===== src/rtl/adc_ascii_framer.sv =====
// Captures one 12-bit ADC sample, converts it to four decimal ASCII digits with a
// sequential double-dabble, and streams the frame through a dv/ack/done byte handshake.
module adc_ascii_framer #(
  parameter bit SEND_CRLF = 1'b1
) (
  input  logic        i_clk,
  input  logic        i_rst,
  input  logic        i_sample_dv,
  input  logic [11:0] i_sample,
  output logic [7:0]  o_tx_byte,
  output logic        o_tx_dv,
  input  logic        i_tx_ack,
  input  logic        i_tx_done,
  output logic        o_busy,
  output logic        o_frame_done,
  output logic        o_overrun
);

  // Handshake: o_tx_dv rises with a stable o_tx_byte and holds until i_tx_ack is sampled
  // high; i_tx_done then marks the end of that byte (it may arrive on the ack edge itself).
  typedef enum logic [2:0] {
    IDLE      = 3'd0,
    CONVERT   = 3'd1,
    LOAD      = 3'd2,
    SEND      = 3'd3,
    WAIT_DONE = 3'd4
  } state_t;

  localparam logic [2:0] LAST_IDX = SEND_CRLF ? 3'd5 : 3'd3;

  state_t      state, state_n;
  logic [11:0] bin_q, bin_n;
  logic [15:0] bcd_q, bcd_n;
  logic [15:0] bcd_adj;
  logic [3:0]  cnt_q, cnt_n;
  logic [2:0]  idx_q, idx_n;
  logic [7:0]  byte_q, byte_n;
  logic        dv_q, dv_n;
  logic        busy_q, busy_n;
  logic        fdone_q, fdone_n;
  logic        ovr_q, ovr_n;
  logic        byte_done;
  logic [7:0]  load_byte;

  always_ff @(posedge i_clk or posedge i_rst) begin
    if (i_rst) begin
      state   <= IDLE;
      bin_q   <= 12'd0;
      bcd_q   <= 16'd0;
      cnt_q   <= 4'd0;
      idx_q   <= 3'd0;
      byte_q  <= 8'h00;
      dv_q    <= 1'b0;
      busy_q  <= 1'b0;
      fdone_q <= 1'b0;
      ovr_q   <= 1'b0;
    end else begin
      state   <= state_n;
      bin_q   <= bin_n;
      bcd_q   <= bcd_n;
      cnt_q   <= cnt_n;
      idx_q   <= idx_n;
      byte_q  <= byte_n;
      dv_q    <= dv_n;
      busy_q  <= busy_n;
      fdone_q <= fdone_n;
      ovr_q   <= ovr_n;
    end
  end

  always_comb begin
    bcd_adj = bcd_q;
    for (int i = 0; i < 4; i++) begin
      if (bcd_q[4*i +: 4] >= 4'd5) bcd_adj[4*i +: 4] = bcd_q[4*i +: 4] + 4'd3;
    end
  end

  always_comb begin
    case (idx_q)
      3'd0:    load_byte = 8'h30 + {4'h0, bcd_q[15:12]};
      3'd1:    load_byte = 8'h30 + {4'h0, bcd_q[11:8]};
      3'd2:    load_byte = 8'h30 + {4'h0, bcd_q[7:4]};
      3'd3:    load_byte = 8'h30 + {4'h0, bcd_q[3:0]};
      3'd4:    load_byte = 8'h0D;
      default: load_byte = 8'h0A;
    endcase
  end

  always_comb begin
    state_n   = state;
    bin_n     = bin_q;
    bcd_n     = bcd_q;
    cnt_n     = cnt_q;
    idx_n     = idx_q;
    byte_n    = byte_q;
    dv_n      = dv_q;
    busy_n    = busy_q;
    fdone_n   = 1'b0;
    byte_done = 1'b0;
    // The cycle showing o_frame_done is still part of the old frame, so a sample there is dropped.
    ovr_n     = i_sample_dv && (state != IDLE || fdone_q);

    case (state)
      IDLE: begin
        if (i_sample_dv && !fdone_q) begin
          bin_n   = i_sample;
          bcd_n   = 16'd0;
          cnt_n   = 4'd0;
          idx_n   = 3'd0;
          busy_n  = 1'b1;
          state_n = CONVERT;
        end
      end
      CONVERT: begin
        {bcd_n, bin_n} = {bcd_adj[14:0], bin_q, 1'b0};
        cnt_n = cnt_q + 4'd1;
        if (cnt_q == 4'd11) state_n = LOAD;
      end
      LOAD: begin
        byte_n  = load_byte;
        dv_n    = 1'b1;
        state_n = SEND;
      end
      SEND: begin
        if (i_tx_ack) begin
          dv_n      = 1'b0;
          byte_done = i_tx_done;
          state_n   = WAIT_DONE;
        end
      end
      WAIT_DONE: byte_done = i_tx_done;
      default:   state_n = IDLE;
    endcase

    if (byte_done) begin
      idx_n = idx_q + 3'd1;
      if (idx_q == LAST_IDX) begin
        fdone_n = 1'b1;
        busy_n  = 1'b0;
        state_n = IDLE;
      end else begin
        state_n = LOAD;
      end
    end
  end

  assign o_tx_byte    = byte_q;
  assign o_tx_dv      = dv_q;
  assign o_busy       = busy_q;
  assign o_frame_done = fdone_q;
  assign o_overrun    = ovr_q;

endmodule

===== config.mk =====
export PLATFORM = ihp-sg13g2
export DESIGN_NAME = adc_ascii_framer
export DESIGN_NICKNAME = d
export VERILOG_FILES = /design/src/rtl/adc_ascii_framer.sv
export SDC_FILE = /design/constraint.sdc
export NUM_CORES = 1
export LEC_CHECK = 0
export ABC_AREA = 1
export BUFFER_PORTS_ARGS = -buffer_cell sg13g2_buf_4
export CAP_MARGIN = 20
export CORE_ASPECT_RATIO = 0.75
export CORE_MARGIN = 24
export CORE_UTILIZATION = 28
export DETAILED_ROUTE_END_ITERATION = 8
export SKIP_LAST_GASP = 1
export SLEW_MARGIN = 20
export SYNTH_ARGS = -nofsm -noshare
export SYNTH_HDL_FRONTEND = slang
export SYNTH_SLANG_ARGS = --single-unit

===== constraint.sdc =====
create_clock -name i_clk -period 3 [get_ports i_clk]
set_input_delay 0.15 -clock i_clk [delete_from_list [all_inputs] [get_ports i_clk]]
set_output_delay 0.15 -clock i_clk [all_outputs]
set_load 0.01 [all_outputs]

; Word level (Yosys, flattened, before mapping)
; Index checks and enable logic that the tools add are counted.
[classes]
n_eq_ne = 16
muxes = 30
reduce_logical = 15
n_lt_le_gt_ge = 4
add_sub_neg = 10
[op_table]
columns = operator, count
row1 = case mux 7 bit (5 select lines), 1
row2 = case mux 16 bit (2 select lines), 1
row3 = adder 6 x 4 -> 7 bit (first input constant), 4
row4 = 2-to-1 mux 3 bit, 8
row5 = case mux 12 bit (2 select lines), 1
row6 = >= comparator 4 x 3 -> 1 bit (second input constant), 4
row7 = 2-to-1 mux 16 bit, 1
row8 = 2-to-1 mux 4 bit, 4
row9 = case mux 3 bit (5 select lines), 1
row10 = adder 4 x 2 -> 4 bit (second input constant), 3
row11 = equality test 3 x 2 -> 1 bit (second input constant), 4
row12 = 2-to-1 mux 12 bit, 1
row13 = equality test 3 bit (second input constant), 3
row14 = != test 3 bit (second input constant), 3
row15 = 2-to-1 mux 1 bit, 8
row16 = case mux 4 bit (2 select lines), 1
row17 = nonzero test 2 bit, 4
row18 = equality test 3 x 1 -> 1 bit (second input constant), 2
row19 = logical NOT 3 bit, 2
row20 = != test 2 bit (second input constant), 3
row21 = AND reduction 2 bit, 3
row22 = adder 4 x 1 -> 4 bit (second input constant), 1
row23 = equality test 4 bit (second input constant), 1
row24 = case mux 1 bit (2 select lines), 2
row25 = 8 further kinds, 9
[word_totals]
inputBits = 17
out_inout_bits = 12
ff_bits = 50
wordCells = 85

; Depth between registers and ports, before layout
; Gate-level depths: netlist (run 1).
[logic_depth]
ltp_word = 6
ltp_mapped = 10
ltp_nobuf = 9

; Worst setup path before layout (run 1)
; No wires, ideal clock.
[synth_timing]
path_kind = register to register
from = register state[2]
to = register byte_q[3], in the netlist o_tx_byte[3]
stages_incl_launch_ff = 6
n_path_buf = 1
arrival_time_ns = 0.732
path_slack_ns = 2.143
required_time_ns = 2.875
path_cell_list = dfrbpq_1 -> buf_8 -> nor3_2 -> nand2_1 -> nor4_1 -> a21oi_1
[synth_between]
elab_chain_len = 1
[synth_lines]
columns = item, line
row1 = "start, declared", 31  ; state_t state, state_n;
row2 = "start signal, assigned", 58  ; state <= state_n;
row3 = equality test 3 x 2 -> 1 bit, 103  ; case (state)
row4 = "end signal, assigned", 63  ; byte_q <= byte_n;
row5 = "end, declared", 37  ; logic [7:0] byte_q, byte_n;
; Every way passes these cells.
; A chain may end at the register's enable or synchronous reset.

; Worst setup path in the final report (run 1)
[layout_timing]
from = register state[2]
to = register cnt_q[1]
[layout_between]
elab_chain_len = 3
word_cells_on_any_way = 6
classes_between = 2 x eq/ne / 1 x mux / 3 x reduce/logical
[layout_lines]
columns = item, line
row1 = equality test 3 x 1 -> 1 bit or logical NOT 3 bit (tied branches), 103
row2 = nonzero test 2 bit (no line) or != test 2 bit (tied branches), n/a
row3 = AND reduction 2 bit (no line), n/a
row4 = "end signal, assigned", 61  ; cnt_q <= cnt_n;
row5 = "end, declared", 35  ; logic [3:0] cnt_q, cnt_n;
; Parallel ways exist; a longest one is shown, timed or not.

==> metrics, run 1 <==
share of cells above drive strength 1=12.2%; Metal3 wire length=4.27 mm; # H-tree levels=3; # Post-CTS Setup Buffers=0; max cap viols=0; global-route wire length before repair=13.6 mm; P_sw=0.744 mW; Clock Latency Late Sink=0.17 ns; ANT cells=0; WHS=0.144 ns; Routed Antenna Nets=0; Final Skew=0.00280 ns; Pleak=677 nW; Post-CTS Hold Fix Bufs=0; status=finished, final reports clean; pwr/cell area=480 mW/mm^2; Metal2 wire length=4.06 mm; core area=0.0156 mm^2; Mapped Cells=319; post-route minimum period=1.30 ns; total grt overflow=0; Final Max Tran Viols=0; reg2reg path depth=8; unrepaired setup endpoints after global routing=false; Synth top area share=50.0%; Layout Area Growth over Synthesis=11.9%; Setup CP Type=flip-flop to flip-flop; sequential area share after synthesis=50.0%; nature of the critical path endpoint=flip-flop; clk root buf=buf_8; Tcrit/Tclk final=43.3%; commonest non-fill, non-tap cell in the layout=nand2_1; Net Sw Frac=30.1%; Worst Hold Depth=3; commonest cells after routing, fill and taps aside=62 x nand2_1, 47 x dfrbpq_1, 44 x inv_1; GRT Total Usage=3.76%; worst-margin pin slew=0.379 ns; initial DRC count=74; Yosys top cell by area=dfrbpq_1; clock share of power=15.1%; CTS buffer count=9; largest net degree at the start of global routing=9; combinational power share=30.9%; DR WL/cell=23.2 um; Num Clock Sinks=47; Hold Crit Class=primary input to flip-flop; # rows=28; number of well taps=0; chip height=159 um; Worst Hold Launch=i_sample_dv; Final GP Congestion=0.480; RR Endpoint=cnt_q[1]; largest fanout on the critical path=8; ys flop type=dfrbpq_1; Cell variety after synth=26; Initial Util=29.4%; Reg power frac=54.0%; Worst EP required=3.06 ns; post-cts repair resize count=0; total number of vias=2111; Max Fclk=770 MHz; final setup TNS=0 ns; Reg2Reg Setup Slack=1.70 ns; PortBufs=26; Mapped Area=0.00460 mm^2; die area=0.0312 mm^2; CTS Buffer Depth=2; Worst EP arrival=1.36 ns; routed length on Metal4=54 um; Post-Route WL=8.39 mm; Synth area leaders=dfrbpq_1 50%, nand2_1 9.8%, a21oi_1 7.3%; I/O pins=29; drt pass-1 iters=4; Final Setup Violations=0; antenna violations before repair=0; Min-Delay Endpoint=o_overrun; pins over their fanout limit=0; Clock transition at path regs=0.03 ns; number of global-route vias before repair=2231; Internal=1.73 mW; syn avg cell area=14.4 um^2; Max rail drop VDD=0.00554 V; Fin. Hold Viols=0; CTS tree=built; yosys warns=1; Slew HR=84.9%; RR Startpoint=state[2]; DP HPWL=6.66 mm; final net count=379; via/cell ratio=5.85; Startpoint Class=flip-flop; FF+latch count, synth=47; Post-route DRC=0; fillers=1046; die width=196 um
-- worst max-delay path by stage --
stage,startpoint,endpoint,slack (ns),cells past startpoint
finish,state[2],cnt_q[1],1.70,8
global route,state[2],cnt_q[1],1.58,8
CTS,state[2],cnt_q[1],1.71,8
detailed placement,state[2],cnt_q[1],1.72,8
global placement,state[2],cnt_q[1],1.77,8
floorplan,i_rst,bcd_q[0],1.82,1
-- Yosys cell counts (2+ instances only) --
cell and count:
nand2_1 62, dfrbpq_1 47, inv_1 43, a21oi_1 37
o21ai_1 30, nor2_1 29, nand3_1 14, nand2b_1 11
buf_2 5, nand2_2 5, nand4_1 5, buf_8 4
nand3b_1 4, xnor2_1 4, buf_1 3, nor3_1 3
a21o_1 2, buf_4 2, mux2_1 2
-- layout make-up --
cell class	instances	area (um^2)	area share, %
inverter	45	252	4.89
sequential	47	2300	44.7
tie	2	14.5	0.282
multi-input combinational	212	1850	35.9
clock inverter	1	5.44	0.106
clock buffer	9	212	4.12
timing repair buffer	45	515	10.0
-- metal layers --
layer   share of wire (%)  GRT usage [%]
Metal5                  0              0
Metal4               0.64              0
Metal3                 51           7.13
Metal2                 48           7.95
-- cells by family after synthesis --
family | count (synthesis) | synth area share, %
and+or+nand+nor | 136 | 24.2
AOI/OAI and AO/OA | 70 | 14.0
buffers and inverters | 59 | 9.62
DFF | 47 | 50.0
xor gates and xnor gates | 4 | 1.26
muxes | 2 | 0.788
other | 1 | 0.158
-- state kept, by name (all words and copies together), names as in the netlist --
signal / count
bin_q: 12
o_overrun: 1
o_frame_done: 1
o_tx_byte: 5
bcd_q: 16
state: 3
cnt_q: 4
idx_q: 3
o_busy: 1
o_tx_dv: 1
-- worst max-delay path: stages, from the launching register on --
cell      delay (ns)
dfrbpq_1        0.24
nor2_2          0.11
o21ai_1         0.21
inv_4           0.06
buf_1           0.13
buf_1           0.18
nand2_1         0.10
o21ai_1         0.10
a21oi_1         0.04
-- through the flow --
stage / worst slack [ns] / utilization [%] / cell area [um^2] / power (mW) / cells
2_1_floorplan: 1.82 / - / 4610 / 1.91 / 320
3_5_place_dp: 1.72 / 31.5 / 4940 / 2.11 / 351
3_3_place_gp: 1.77 / 31.5 / 4940 / 2.09 / 351
4_1_cts: 1.71 / 32.9 / 5150 / 2.49 / 361
6_report: 1.70 / 32.9 / 5150 / 2.48 / 361
5_1_grt: 1.58 / 32.9 / 5150 / 2.64 / 361
-- power groups by stage --
stage                     combinational, mW  clock, mW  sequential, mW
after detailed placement              0.763          0            1.35
after floorplan                       0.607          0            1.31
after global placement                0.751          0            1.34
after CTS                             0.767      0.382            1.34
after global routing                  0.867      0.408            1.37
final                                 0.765      0.374            1.34
Note: power is estimated with default switching activity, not from simulation.
==> run 2: changes to the inputs <==
Clock period 3 ns to 1.1 ns, I/O delays scaled along.
==> run 2 against run 1 <==
Global-route usage barely moved. Clock power grew to 2.8 times the previous value. Via count is 3.7% higher. Critical endpoint is now idx_q[1]. Largest cell class unchanged. Largest power group unchanged.
==> metrics, run 2 (same netlist as run 1, synthesis figures left out) <==
status=finished, final reports clean; clk root buf=buf_8; Worst EP arrival=1.04 ns (-0.32 ns); I/O pins=29 (unchanged); number of global-route vias before repair=2302 (+3.2%); Slew HR=88.6% (+3.7 points); Num Clock Sinks=47 (unchanged); share of cells above drive strength 1=14.4% (+2.3 points); Setup CP Type=flip-flop to flip-flop; Fin. Hold Viols=0 (unchanged); Final Skew=0.00281 ns (+0.00000894 ns); slowest stage delay, CP=0.21 ns (-0.03 ns); final instance area=0.00527 mm^2 (+2.3%); CTS Buffer Depth=2 (unchanged); Initial Util=29.4% (unchanged); CTS buffer count=9 (unchanged); Routed Antenna Nets=0 (unchanged); initial DRC count=87 (+18%); nature of the critical path endpoint=flip-flop; Biggest register=bcd_q; largest fanout on the critical path=6 (-2); GRT Total Usage=3.77% (+0.0092 points); die area=0.0312 mm^2 (unchanged); DR WL/cell=22.5 um (-3.3%); Tcrit/Tclk final=90.8% (+47 points); Pleak=674 nW (-0.48%); total grt overflow=0 (unchanged); clock share of power=15.1% (about the same); total power=6.84 mW (+180%); Post-route DRC=0 (unchanged); total number of vias=2189 (+3.7%); PortBufs=26 (unchanged); P_sw=2.05 mW (+170%); Max rail drop VDD=0.0207 V (+270%); Post-Place Worst Slack=0.0337 ns (-1.68 ns); pins over their fanout limit=0 (unchanged); number of well taps=0 (unchanged); max reg flops=16 (unchanged); worst-margin pin slew=0.287 ns (-0.0926 ns); CP max-delay cell=dfrbpq_1; core area=0.0156 mm^2 (unchanged); Reg power frac=53.5% (-0.5 points); worst path bufs/invs=2 (-1); Post-Route WL=8.41 mm (+0.23%); Reg2Reg Setup Slack=0.10 ns (-1.60 ns); Layout Area Growth over Synthesis=14.5%; Clock Latency Late Sink=0.18 ns (about the same); Top Family by Delay on Critical Path=simple AND/OR/NAND/NOR gates; Cell Chain, Critical Path=buf_2 > nor2_1 > nand2_1 > nand2_1 > nand2_2 > inv_1 > nand2b_1 > o21ai_1; largest net degree at the start of global routing=9 (unchanged); post-route minimum period=0.998 ns (-0.300 ns); die width=196 um (unchanged); Hold Crit Class=primary input to flip-flop; Final Setup Violations=0 (unchanged); max cap viols=0 (unchanged); post-placement cell area=0.00501 mm^2 (+1.5%); final setup TNS=0 ns (unchanged); combinational power share=31.4% (+0.5 points); Internal=4.79 mW (+180%); Net Sw Frac=29.9% (-0.15 points); commonest cells after routing, fill and taps aside=62 x nand2_1, 45 x dfrbpq_1, 44 x inv_1; Post-CTS Hold Fix Bufs=0 (unchanged); unrepaired setup endpoints after global routing=true; post-route setup slack=0.102 ns (-1.60 ns); # H-tree levels=3 (unchanged); commonest non-fill, non-tap cell in the layout=nand2_1; # rows=28 (unchanged); antenna violations before repair=0 (unchanged); drt pass-1 iters=4 (unchanged); CTS tree=built; Final GP Congestion=0.480 (about the same); global-route wire length before repair=13.6 mm (+0.48%); pwr/cell area=1300 mW/mm^2 (+170%); Final Max Tran Viols=0 (unchanged); Worst EP required=1.14 ns (-1.92 ns); Max Fclk=1000 MHz (+30%); fillers=1025 (-2.0%); Startpoint Class=flip-flop; via/cell ratio=5.85 (about the same); cell mode on critical path=nand2_1; DP HPWL=6.66 mm (about the same); chip height=159 um (unchanged); ANT cells=0 (unchanged); final net count=392 (+3.4%); Clock transition at path regs=0.03 ns (about the same)
==> run 2: worst reg2reg max path, stage by stage (launching register included) <==
cell and delay (ns):
dfrbpq_1 0.21, buf_2 0.11, nor2_1 0.09, nand2_1 0.07, nand2_1 0.07, nand2_2 0.11, inv_1 0.09, nand2b_1 0.07
o21ai_1 0.04
==> run 2: power groups by stage <==
stage,sequential [mW],clock [mW],combinational [mW]
after floorplan,3.56,0,1.66
after global placement,3.66,0,2.07
after detailed placement,3.68,0,2.10
after CTS,3.66,1.05,2.12
after global routing,3.73,1.12,2.46
final,3.66,1.03,2.15
==> run 2: path summary, 6_finish.rpt <==
kind                       depth (start not counted)        start        to
min reg2reg                                        2     cnt_q[3]  cnt_q[3]
min in group asynchronous                          3        i_rst   o_tx_dv
max in group asynchronous                          4        i_rst  bcd_q[6]
min                                                3  i_sample[0]  bin_q[0]
max reg2reg                                        8     state[0]  idx_q[1]
max                                                8     state[0]  idx_q[1]
==> run 2: cell type report <==
cell class / instances / area [um^2] / share of cell area, %
inverter: 45 / 252 / 4.78
timing repair buffer: 58 / 630 / 11.9
sequential: 47 / 2310 / 43.8
multi-input combinational: 212 / 1850 / 35.1
tie: 2 / 14.5 / 0.275
clock buffer: 9 / 212 / 4.03
clock inverter: 1 / 5.44 / 0.103
==> run 2: through the flow <==
stage	hold slack, ns	cells	util (%)
floorplan	0.146	320	-
global placement	0.238	359	32.0
detailed placement	0.240	359	32.0
CTS	0.0467	369	33.4
global route	0.0608	374	33.7
finish	0.0600	374	33.7
==> run 2: timing repair <==
action,in CTS,in global routing
resized for setup,0,4
endpoints found under the setup margin,0,21
setup buffers,0,5
==> run 2: metal layers <==
metal,global-route usage (%),vias to the layer above,routed length [um]
Metal1,-,1167,-
Metal2,8.09,994,4050
Metal3,7.06,28,4280
Metal4,0,0,85
Metal5,0,-,0
==> run 3: changes to the inputs <==
Clock period 1.1 ns to 0.9 ns, I/O delays scaled along.
==> run 3 against run 2 <==
First-iteration DRC count grew 22%. Non-clock buffer count grew 18. Global-route usage grew 0.17 points. Clock skew grew 0.0037 ns. Critical endpoint unchanged. Largest cell class unchanged.
==> metrics, run 3 (same netlist as run 1, synthesis figures left out) <==
status=finished, final reports clean; Initial Util=29.4% (unchanged); pins over their fanout limit=0 (unchanged); CP max-delay cell=dfrbpq_2; Cell Chain, Critical Path=buf_2 > nor2_2 > nand2_2 > nand2_2 > nand2_2 > buf_1 > nand2_2 > o21ai_1; clk root buf=buf_8; fillers=1005 (-2.0%); Final Max Tran Viols=0 (unchanged); P_sw=2.80 mW (+37%); Setup CP Type=flip-flop to flip-flop; core area=0.0156 mm^2 (unchanged); Net Sw Frac=30.2% (+0.30 points); RR Startpoint=state[1]; unrepaired setup endpoints after global routing=true; post-placement cell area=0.00520 mm^2 (+3.9%); initial DRC count=106 (+22%); Num Clock Sinks=47 (unchanged); slowest stage delay, CP=0.20 ns (about the same); CTS Buffer Depth=2 (unchanged); Post-Route WL=9.12 mm (+8.5%); Worst EP arrival=0.94 ns (-0.10 ns); nature of the critical path endpoint=flip-flop; Post-Place Cells=374 (+4.2%); worst-margin pin slew=0.247 ns (-0.0396 ns); Max Fclk=1120 MHz (+12%); Metal2 wire length=4.50 mm (+11%); Post-CTS Hold Fix Bufs=0 (unchanged); Worst Hold Launch=i_sample[0]; final instance area=0.00576 mm^2 (+9.3%); Final GP Congestion=0.481 (+0.10%); CTS buffer count=9 (unchanged); Final Skew=0.00649 ns (+0.00367 ns); Reg power frac=48.2% (-5.3 points); final setup TNS=0 ns (unchanged); Internal=6.47 mW (+35%); combinational power share=38.0% (+6.6 points); CTS tree=built; Layout Area Growth over Synthesis=25.1%; Slew HR=90.2% (+1.6 points); commonest non-fill, non-tap cell in the layout=nand2_1; antenna violations before repair=0 (unchanged); global-route wire length before repair=14.3 mm (+5.0%); worst setup path start=state[1]; Hold Crit Class=primary input to flip-flop; share of cells above drive strength 1=25.0% (+11 points); routed length on Metal4=82 um (-3.5%); Metal3 wire length=4.54 mm (+6.3%); Post-Place Worst Slack=-0.0504 ns (-0.0841 ns); Clock transition at path regs=0.03 ns (about the same); drt pass-1 iters=4 (unchanged); Pleak=653 nW (-3.0%); final core utilization=36.8% (+3.1 points); Biggest register=bcd_q; fin cells=392 (+4.8%); max cap viols=0 (unchanged); via/cell ratio=5.75 (-1.8%); largest net degree at the start of global routing=9 (unchanged); total number of vias=2253 (+2.9%); # H-tree levels=3 (unchanged); chip height=159 um (unchanged); total grt overflow=0 (unchanged); Clock Latency Late Sink=0.18 ns (about the same); Fin. Hold Viols=0 (unchanged); Max rail drop VDD=0.0197 V (-5.2%); final net count=410 (+4.6%); Worst EP required=0.94 ns (-0.20 ns); Routed Antenna Nets=0 (unchanged); Reg2Reg Setup Slack=0.006 ns (-0.10 ns); # rows=28 (unchanged); max reg flops=16 (unchanged); commonest cells after routing, fill and taps aside=56 x nand2_1, 40 x dfrbpq_1, 38 x inv_1; cell mode on critical path=nand2_2; number of well taps=0 (unchanged); I/O pins=29 (unchanged); pwr/cell area=1610 mW/mm^2 (+24%); Post-route DRC=0 (unchanged); GRT Total Usage=3.94% (+0.17 points); DR WL/cell=23.3 um (+3.5%); Tcrit/Tclk final=99.3% (+8.6 points); Final Setup Violations=0 (unchanged); number of global-route vias before repair=2357 (+2.4%); DP HPWL=6.93 mm (+4.0%); post-route minimum period=0.894 ns (-0.104 ns); ANT cells=0 (unchanged); die width=196 um (unchanged); worst path bufs/invs=2 (unchanged); post-route setup slack=0.00599 ns (-0.0957 ns); die area=0.0312 mm^2 (unchanged); clock share of power=13.8% (-1.3 points); Top Family by Delay on Critical Path=simple AND/OR/NAND/NOR gates; Startpoint Class=flip-flop; PortBufs=26 (unchanged); largest fanout on the critical path=6 (unchanged)
[run 3: metal layers]
metal,part of all wire [%],GRT usage [%]
Metal2,49,8.42
Metal3,50,7.40
Metal4,0.90,0
Metal5,0,0
[run 3: power by group through the flow]
stage	clock, mW	combinational, mW	sequential [mW]
3_3_place_gp	0	2.82	4.44
4_1_cts	1.31	2.95	4.45
5_1_grt	1.39	3.90	4.55
2_1_floorplan	0	2.02	4.35
6_report	1.28	3.52	4.47
3_5_place_dp	0	2.90	4.46
[run 3: through the flow]
step / hold slack (ns) / power (mW)
2_1_floorplan: 0.136 / 6.38
3_3_place_gp: 0.223 / 7.26
3_5_place_dp: 0.227 / 7.36
4_1_cts: 0.0310 / 8.70
5_1_grt: 0.0341 / 9.85
6_report: 0.0449 / 9.27
[run 3: final timing paths]
check                          endpoint  cells after the start
max reg2reg                    idx_q[1]                      8
min reg2reg                o_tx_byte[3]                      2
min                            bin_q[0]                      3
min in group asynchronous      cnt_q[2]                      2
max                            idx_q[1]                      8
max in group asynchronous      bcd_q[5]                      3
[run 3: tightest hold or removal path: stages]
cell	delay [ns]
buf_4	0.06
nand2_1	0.04
o21ai_1	0.04
[run 3: cell type report]
cell class | instances | area, um^2 | area share, %
clock inverters | 1 | 5.44 | 0.0945
flip-flops and latches | 47 | 2320 | 40.2
clock buffers | 9 | 212 | 3.69
inverters | 45 | 274 | 4.76
multi-input cells | 212 | 1940 | 33.6
repair buffers | 76 | 1000 | 17.4
tie cells | 2 | 14.5 | 0.252
[run 3: timing repair]
item	in CTS	in global routing
setup endpoints to repair	13	40
setup buffers	1	7
resized for setup	9	45
pin swaps	2	12
